--- src/rtl/sr_cmd_gen.sv ---
// sr_cmd_gen: turns set/clear request pulses into the 2-bit sr code for the
// SR flip-flop. Each command is held for HOLD_CYC cycles and followed by a
// LOCKOUT-cycle gap of sr=00. Requests seen while busy are queued one deep per
// kind. When set and clear are both requested, one is issued and the other is
// discarded. The code 11 is never produced.
module sr_cmd_gen #(
    parameter int HOLD_CYC = 2,   // 1..15
    parameter int LOCKOUT  = 4,   // 0..15, 0 = no gap
    parameter int PRIO_CLR = 1    // 1 = clear wins a conflict, 0 = set wins
) (
    input  logic       clk,
    input  logic       rst,
    input  logic       set_req,
    input  logic       clr_req,
    output logic [1:0] sr,
    output logic       busy,
    output logic [7:0] cmd_cnt,
    output logic [7:0] conflict_cnt
);

    localparam logic [1:0] ST_IDLE  = 2'd0;
    localparam logic [1:0] ST_DRIVE = 2'd1;
    localparam logic [1:0] ST_LOCK  = 2'd2;

    localparam logic [1:0] SR_HOLD = 2'b00;
    localparam logic [1:0] SR_CLR  = 2'b01;
    localparam logic [1:0] SR_SET  = 2'b10;

    // Timers count down to zero; the state is left on the edge that sees zero.
    localparam logic [3:0] HOLD_LOAD = 4'(HOLD_CYC - 1);
    localparam logic [3:0] LOCK_LOAD = (LOCKOUT > 0) ? 4'(LOCKOUT - 1) : 4'd0;
    localparam bit         NO_LOCK   = (LOCKOUT == 0);
    localparam bit         CLR_WINS  = (PRIO_CLR != 0);

    logic [1:0] state_q, state_d;
    logic [3:0] timer_q, timer_d;
    logic [1:0] sr_q, sr_d;
    logic       busy_q, busy_d;
    logic       pend_set_q, pend_set_d;
    logic       pend_clr_q, pend_clr_d;
    logic [7:0] cmd_cnt_q, cmd_cnt_d;
    logic [7:0] conf_cnt_q, conf_cnt_d;

    logic eff_set;
    logic eff_clr;
    logic conflict;
    logic win_clr;
    logic decide;

    assign eff_set  = set_req | pend_set_q;
    assign eff_clr  = clr_req | pend_clr_q;
    assign conflict = eff_set & eff_clr;
    assign win_clr  = eff_clr & (~eff_set | CLR_WINS);

    // Edges where a new command may be issued: plain IDLE, and the last edge
    // of a busy period, so back-to-back commands leave no extra idle cycle.
    always_comb begin
        decide = 1'b0;
        case (state_q)
            ST_IDLE:  decide = 1'b1;
            ST_DRIVE: decide = (timer_q == 4'd0) && NO_LOCK;
            ST_LOCK:  decide = (timer_q == 4'd0);
            default:  decide = 1'b1;
        endcase
    end

    // Next-state logic: issue/arbitrate on decision edges, otherwise queue
    // requests and run the hold/lockout timers.
    always_comb begin
        state_d    = state_q;
        timer_d    = timer_q;
        sr_d       = sr_q;
        pend_set_d = pend_set_q;
        pend_clr_d = pend_clr_q;
        cmd_cnt_d  = cmd_cnt_q;
        conf_cnt_d = conf_cnt_q;
        if (decide) begin
            // Whatever was pending is consumed here: either issued or, for
            // the losing side of a conflict, discarded.
            pend_set_d = 1'b0;
            pend_clr_d = 1'b0;
            if (eff_set || eff_clr) begin
                state_d   = ST_DRIVE;
                timer_d   = HOLD_LOAD;
                sr_d      = win_clr ? SR_CLR : SR_SET;
                cmd_cnt_d = cmd_cnt_q + 8'd1;
                if (conflict && (conf_cnt_q != 8'hFF)) begin
                    conf_cnt_d = conf_cnt_q + 8'd1;
                end
            end else begin
                state_d = ST_IDLE;
                timer_d = 4'd0;
                sr_d    = SR_HOLD;
            end
        end else begin
            pend_set_d = pend_set_q | set_req;
            pend_clr_d = pend_clr_q | clr_req;
            if ((state_q == ST_DRIVE) && (timer_q == 4'd0)) begin
                state_d = ST_LOCK;
                timer_d = LOCK_LOAD;
                sr_d    = SR_HOLD;
            end else begin
                timer_d = timer_q - 4'd1;
            end
        end
        busy_d = (state_d != ST_IDLE);
    end

    // State registers; reset overrides everything including an active command.
    always_ff @(posedge clk) begin
        if (rst) begin
            state_q    <= ST_IDLE;
            timer_q    <= 4'd0;
            sr_q       <= SR_HOLD;
            busy_q     <= 1'b0;
            pend_set_q <= 1'b0;
            pend_clr_q <= 1'b0;
            cmd_cnt_q  <= 8'd0;
            conf_cnt_q <= 8'd0;
        end else begin
            state_q    <= state_d;
            timer_q    <= timer_d;
            sr_q       <= sr_d;
            busy_q     <= busy_d;
            pend_set_q <= pend_set_d;
            pend_clr_q <= pend_clr_d;
            cmd_cnt_q  <= cmd_cnt_d;
            conf_cnt_q <= conf_cnt_d;
        end
    end

    assign sr           = sr_q;
    assign busy         = busy_q;
    assign cmd_cnt      = cmd_cnt_q;
    assign conflict_cnt = conf_cnt_q;

endmodule

--- config.mk ---
export PLATFORM = asap7
export DESIGN_NAME = sr_cmd_gen
export DESIGN_NICKNAME = d
export VERILOG_FILES = /design/src/rtl/sr_cmd_gen.sv
export SDC_FILE = /design/constraint.sdc
export NUM_CORES = 1
export LEC_CHECK = 0
export ABC_AREA = 1
export BUFFER_PORTS_ARGS = -buffer_cell BUFx2_ASAP7_75t_R
export CAP_MARGIN = 20
export CORE_MARGIN = 1.2
export CORE_UTILIZATION = 35
export CORNER = BC
export CTS_CLUSTER_SIZE = 16
export DETAILED_ROUTE_END_ITERATION = 8
export REMOVE_ABC_BUFFERS = 1
export SLEW_MARGIN = 5
export SYNTH_ARGS = -nofsm -noshare
export SYNTH_HDL_FRONTEND = slang
export SYNTH_SLANG_ARGS = --single-unit
--- constraint.sdc ---
# times in ps, capacitances in fF
create_clock -name clk -period 230 [get_ports clk]
set_clock_uncertainty 15 [all_clocks]
set_input_delay 11.5 -clock clk [delete_from_list [all_inputs] [get_ports clk]]
set_output_delay 11.5 -clock clk [all_outputs]
set_load 1 [all_outputs]
==> summary.md, run 1 <==
Port buffering added 22 buffers. The via count of the first global-routing pass came out at 1,349. Setup violations remaining at the end of the flow were counted as 0. The slew at the pin closest to its max-slew limit was 75.03 ps; the number of library cell types mapped by synthesis was 24. The number of standard-cell rows in the floorplan is 28, and the height of the chip is 10.23 µm. The capturing element type of the critical path was a flop.

The tools report the placed cell area as 24.63 µm². In the layout the commonest cells are BUFx2 (33), INVx1 (29), DFFHQNx1 (27), NOR2x1 (23), NAND2x1 (20). The number of max-slew violations in the final report came out at 0.

The tools report the register share of total power as 39.8%. In this run, the combinational gates consume 44.4% of the power. Max-cap violations in this run came to 0. The internal cell power was 396.0 µW.

Switching component of the power: 260.9 µW. The overall overflow remaining after global route was 0. The maximum number of pins on one net before global-route repair is 17. Leaving out fill and tap cells, the most frequent cell in the layout is BUFx2. The HPWL after detailed placement came out at 256.8 µm. Dividing the final minimum period by the clock period gives 88.96%. The width of the die works out to 10.23 µm. The antenna diode count came out at 0.

Of the synthesized area, sequential elements account for 36.73%. The critical path is of the flop to flop type. In this run the power density over the cells is 25,600 mW/mm².

The largest buffer count on any clock path was 2. The number of endpoints with negative hold slack in the final report came out at 0. Number of top-level pins: 23. The worst setup path is launched from a flop. The deepest level of the CTS H-tree came out at 1.

Across all register-to-register paths, the minimum setup slack is 25 ps. In this run, CTS created clock tree buffers numbering 3. The share of total power consumed by net switching is 39.72%. For the hold-fix buffer count after cts, the log shows 8. The later pin in the worst-skew pair is clocked with a latency of 39 ps. The share of cells above drive strength 1 works out to 30.88%. TritonCTS built the clock tree. The reported leakage power is 0.01475 µW, and the biggest fanout along the worst timing path is 9. Measured against its own limit, the worst slew margin works out to 76.55%. The final routed DRC violation total was 0.

CTS saw 27 sinks. The time the final worst path needs with I/O delays and setup was 204.6 ps. The final design utilization is 43.65%.

Once the clock tree was built, the setup fixing pass inserted 0 buffers. The tools report the count of antenna-violating nets left after detailed routing as 0. The post-synthesis area per instance is 0.1253 µm².

The tightest min-delay check is of the input port to flop type. Clock-pin slew was measured on the worst setup and hold paths at 35 ps. The logs give 15.8% for the power share of the clock group and 0 ps for the accumulated negative setup slack.

The tools report the global router's overall resource usage as 4.293%. For the signal arrival time at the worst endpoint, the log shows 220 ps. From synthesis to final layout, the design area changed by 19.73%. The area of the die was 104.6 µm². The highest attainable clock frequency was 4887 MHz. Number of inserted filler cells in the final layout: 303. The final wirelength is 337 µm. Summing all non-filler instances in the final layout gives an area of 25.66 µm². The first routing iteration left 5 violations.

The pre-antenna-repair detailed-routing pass consisted of 4 iterations. For this run, the post-layout net count is 209. The total number of yosys warnings is 1, and the synthesis-stage register bit count is 27.

Setup repair after global routing left no endpoint under its margin. The tree is rooted in a BUFx2. The core region is 58.79 µm².

After detailed routing, the average wire length per cell comes to 1.296 µm. The logs give 579 µm for the global-route wire length before repair and 36.46% for the initial core utilization. The synthesized netlist occupies a cell area of 21.43 µm². The run finished with clean final reports.

Detailed routing inserted a total of 1,397 vias. Number of vias per cell: 5.373. The congestion estimate from routability-driven global placement came to 0.5220. Synthesis handed over a netlist of 171 instances. In this run, post-CTS repair resized a total of 0 instances. For the worst setup path, the data required time is 245 ps. The run gives 6750 µV as the largest voltage drop on the vdd net.
-- power by group through the flow --
stage                     Combinational (µW)  Clock, µW  Sequential (µW)
after floorplan                          235          0              267
after global placement                   288          0              269
after detailed placement                 288          0              269
after CTS                                294        105              262
after global routing                     309        111              264
final                                    291        104              262
-- flip-flops by register name, summed over array words and instances (netlist names) --
signal and flops:
cmd_cnt 8, conflict_cnt 8, timer_q 4, sr 2, state_q 2, busy 1, pend_clr_q 1, pend_set_q 1
-- kinds of logic after synthesis --
group,after synthesis,synth area share (%)
AND/OR/NAND/NOR,62,28.78
AO/OA/AOI/OAI,41,21.63
buffers and inverters,34,7.619
flip-flops,27,36.73
XOR/XNOR,7,5.238
-- Yosys cell counts --
cell type  number  area share [%]
AO21x1          3             1.2
OA21x2          8             3.8
BUFx3           1            0.41
NOR2x1         23             9.4
OR4x1           1            0.48
BUFx2           3             1.0
NAND3x1         3             2.2
AND3x1          5             2.0
NOR2x2          2             1.4
XNOR2x2         1            0.75
NAND2x2         2             1.4
NOR3x2          1             1.4
NOR3x1          1            0.75
OA211x2         1            0.54
OAI21x1        12             6.5
AOI21x1        16             8.7
AOI211x1        1            0.82
OR2x2           1            0.41
INVx1          29             5.9
NAND2x1        20             8.2
DFFHQNx1       27              37
XOR2x2          6             4.5
AND2x2          3             1.2
INVx2           1            0.27
-- layout make-up --
class / count / area (µm²) / area share (%)
clock buffer: 4 / 0.4520 / 1.761
inverter: 30 / 1.327 / 5.170
multi-input combinational: 110 / 11.93 / 46.48
sequential: 27 / 7.873 / 30.68
tap: 56 / 1.633 / 6.364
timing repair buffer: 33 / 2.449 / 9.545
-- worst paths after layout --
kind | from | to | cells after the start
worst max register to register | timer_q[0] | cmd_cnt[1] | 6
worst max-delay path | timer_q[0] | cmd_cnt[1] | 6
worst min-delay path | rst | conflict_cnt[2] | 5
worst min register to register | conflict_cnt[7] | conflict_cnt[7] | 1
-- per-stage QoR --
step                hold WS (ps)  instances  power (µW)  setup slack [ps]
CTS                        10.42        260       661.8             25.88
detailed placement         25.29        248       557.0             26.79
floorplan                 -8.766        167       502.4             24.07
global route               12.18        260       682.9             17.96
finish                     10.85        260       657.0             25.39
global placement           24.98        248       557.3             29.73
-- per-layer routing --
metal  GRT usage [%]  wire [µm]  vias to the layer above
M6                 0          0                        0
M4             1.752         22                       15
M5             1.447         13                        0
M3             8.022        149                       44
M1                 -          -                      598
M2             9.733        151                      740
M7                 0          0                        -
-- critical path: stages (launching register included) --
cell and delay [ps]:
DFFHQNx1 52, NAND2x2 22, NOR2x2 18, AOI21x1 27, NOR2x2 27, AO21x1 24, NOR2x1 7
Power figures use the tool's default switching activity.
==> inputs of run 2 (changes only) <==
CELL_PAD_IN_SITES_DETAIL_PLACEMENT = 1   (was unset)
CELL_PAD_IN_SITES_GLOBAL_PLACEMENT = 2   (was unset)
PLACE_DENSITY_LB_ADDON = 0.1   (was unset)
==> run 2 against run 1 <==
Worst setup slack got worse by 1.0 ps; sequential share of layout area barely moved; highest routed layer unchanged; sequential cell count unchanged; sequential power barely moved; power rose by 0.19%; first-iteration DRC count rose to 3.4 times the previous value; via count barely moved; combinational power barely moved; largest power group unchanged; register-to-register slack barely moved; cell area hardly changed; largest cell class unchanged.
==> summary.md, run 2 (synthesis results as in run 1) <==
The flow ran to the end, and the final reports show no timing, DRC or antenna violations. The clock-pin slew on the worst setup and hold paths was 35 ps; the slew at the pin closest to its max-slew limit was 60.96 ps. TritonCTS built the clock tree. For this run, the number of standard cells in the final layout without fillers is 260. The first global-routing pass estimated 644 µm of wire. After detailed routing, the M4 layer carries 22 µm of wire. In this run, post-CTS hold repair placed 7 buffers. The M4 track demand over resource in global routing is 1.752%, and the final routed DRC violation total is 0. The routed design uses 185 µm of M3 wire.

In the layout the commonest cells are BUFx2 (32), INVx1 (29), DFFHQNx1 (27), NOR2x1 (23), NAND2x1 (20). The tools report the max-capacitance violation count as 0. Path type of the worst min-delay path: input port to flop.

By startpoint and endpoint, the worst setup path is classified as flop to flop. Tightest slew margin relative to the limit: 80.95%. For this design the static power due to leakage is 0.01481 µW. The number of max-slew violations in the final report was 0.

The clock latency at the later pin of the worst-skew pair came out at 39 ps. The number of endpoints with negative hold slack in the final report is 0, and the routed length per placed instance is 1.454 µm. The logs give 0 for the count of antenna-violating nets left after detailed routing and 0 for the setup fix buffers added after clock tree synthesis. The logs give 4.902% for the global router's overall resource usage and 1,444 for the via count of the first global-routing pass. Routability-driven placement finished with a final weighted congestion of 0.5451.

The total of buffers placed on input and output ports was 22; the initial core utilization was 36.46%. The worst setup path is launched from a flop. The logs give 0 for the final setup violation count and 658.2 µW for the power consumption.

After floorplanning, the core was sized to cover 58.79 µm². At the worst endpoint, the arrival time is 221 ps. Of the available clock period, the critical path in the final layout requires 89.40%. Global routing used 10.63% of the available M2 tracks.

The synthesis-to-finish area growth was 19.79%; the area of the die was 104.6 µm². The number of vias per cell is 5.377, and the initial DRC count is 17. Once the clock tree was built, the resizer swapped 0 gates to a different size. Area of the multi-input gates: 11.93 µm².

The number of inserted filler cells in the final layout was 393; the height of the chip was 10.23 µm. The run gives 24.38 ps as the final critical-path setup slack. M2 is the most crowded layer. Deepest level of the CTS H-tree: 1. At the placement stage, the worst setup path has a slack of 25.18 ps. At the end of the flow the core is filled with cells to 43.68%.

Registers take 7.873 µm². Summed over all failing endpoints, the final setup total negative slack is 0 ps. The time the final worst path needs with I/O delays and setup works out to 205.6 ps.

Leaving out fill and tap cells, the most frequent cell in the layout is BUFx2. Derived from the worst setup path, the maximum achievable clock frequency is 4863 MHz. The cell total after placement is 249. Setup repair after global routing left no endpoint under its margin.

23 I/O pins were placed. Global routing used 9.890% of the available M3 tracks. The capturing element type of the critical path was a flop. The power per standard cell area is 25,640 mW/mm². VDD sags by at most 3993 µV. The clock sink total was 27; the number of standard-cell rows in the floorplan was 28. The total vias in the final route was 1,398. The repair_antennas step left the layout with diodes totalling 0. The wire-length estimate of the detail-placed layout is 299.4 µm.

The clock passes through at most 2 buffers. The clock root buffer is BUFx2. Of the cells placed in the final design, the portion with a size suffix greater than 1 is 30.88%. The detailed-routing wirelength on M2 came out at 162 µm. Clock tree synthesis inserted a total of 3 buffers. The run gives 17 as the maximum number of pins on one net before global-route repair. The tools report the overall overflow remaining after global route as 0. The logs give 378 µm for the final wirelength and 246 ps for the required time reported for the critical path endpoint. The run gives 209 as the net total in the final layout. The run gives 2 as the number of detailed-route iterations in the first pass.

The width of the die came out at 10.23 µm. The biggest fanout along the worst timing path works out to 9.
==> run 2: per-layer routing <==
layer,up-vias,share of wire [%]
M1,598,-
M2,751,43
M3,37,49
M4,12,5.8
M5,0,1.9
M6,0,0
M7,-,0
==> run 2: worst paths after layout <==
kind / from / end / slack, ps / depth (start not counted)
min reg2reg: cmd_cnt[6] / cmd_cnt[6] / 27 / 1
max reg2reg: timer_q[0] / cmd_cnt[2] / 24 / 6
min: clr_req / sr[0] / 6 / 5
max: timer_q[0] / cmd_cnt[2] / 24 / 6
==> run 2: critical path, cell delays in order (launching register included) <==
cell and delay [ps]:
DFFHQNx1 52, NAND2x2 23, NOR2x2 18, AOI21x1 27, NOR2x2 28, AO21x1 24
NOR2x1 7
==> run 2: through the flow <==
stage	instance area [µm²]	hold slack [ps]
after CTS	25.68	5.310
after global placement	24.71	24.17
after global routing	25.68	7.404
after floorplan	21.13	-8.766
final	25.68	5.708
after detailed placement	24.71	24.86
==> run 2: where the power goes <==
| group | switching, µW | internal (µW) |
|---|---|---|
| clock | 57.1 | 47.7 |
| sequential | 29.2 | 233 |
| combinational | 178 | 113 |
==> run 2: cell type report <==
type                       count  area share, %
clock buffer                   4          1.760
inverter                      30          5.168
multi-input combinational    110          46.45
sequential                    27          30.66
tap                           56          6.360
timing repair buffer          33          9.597
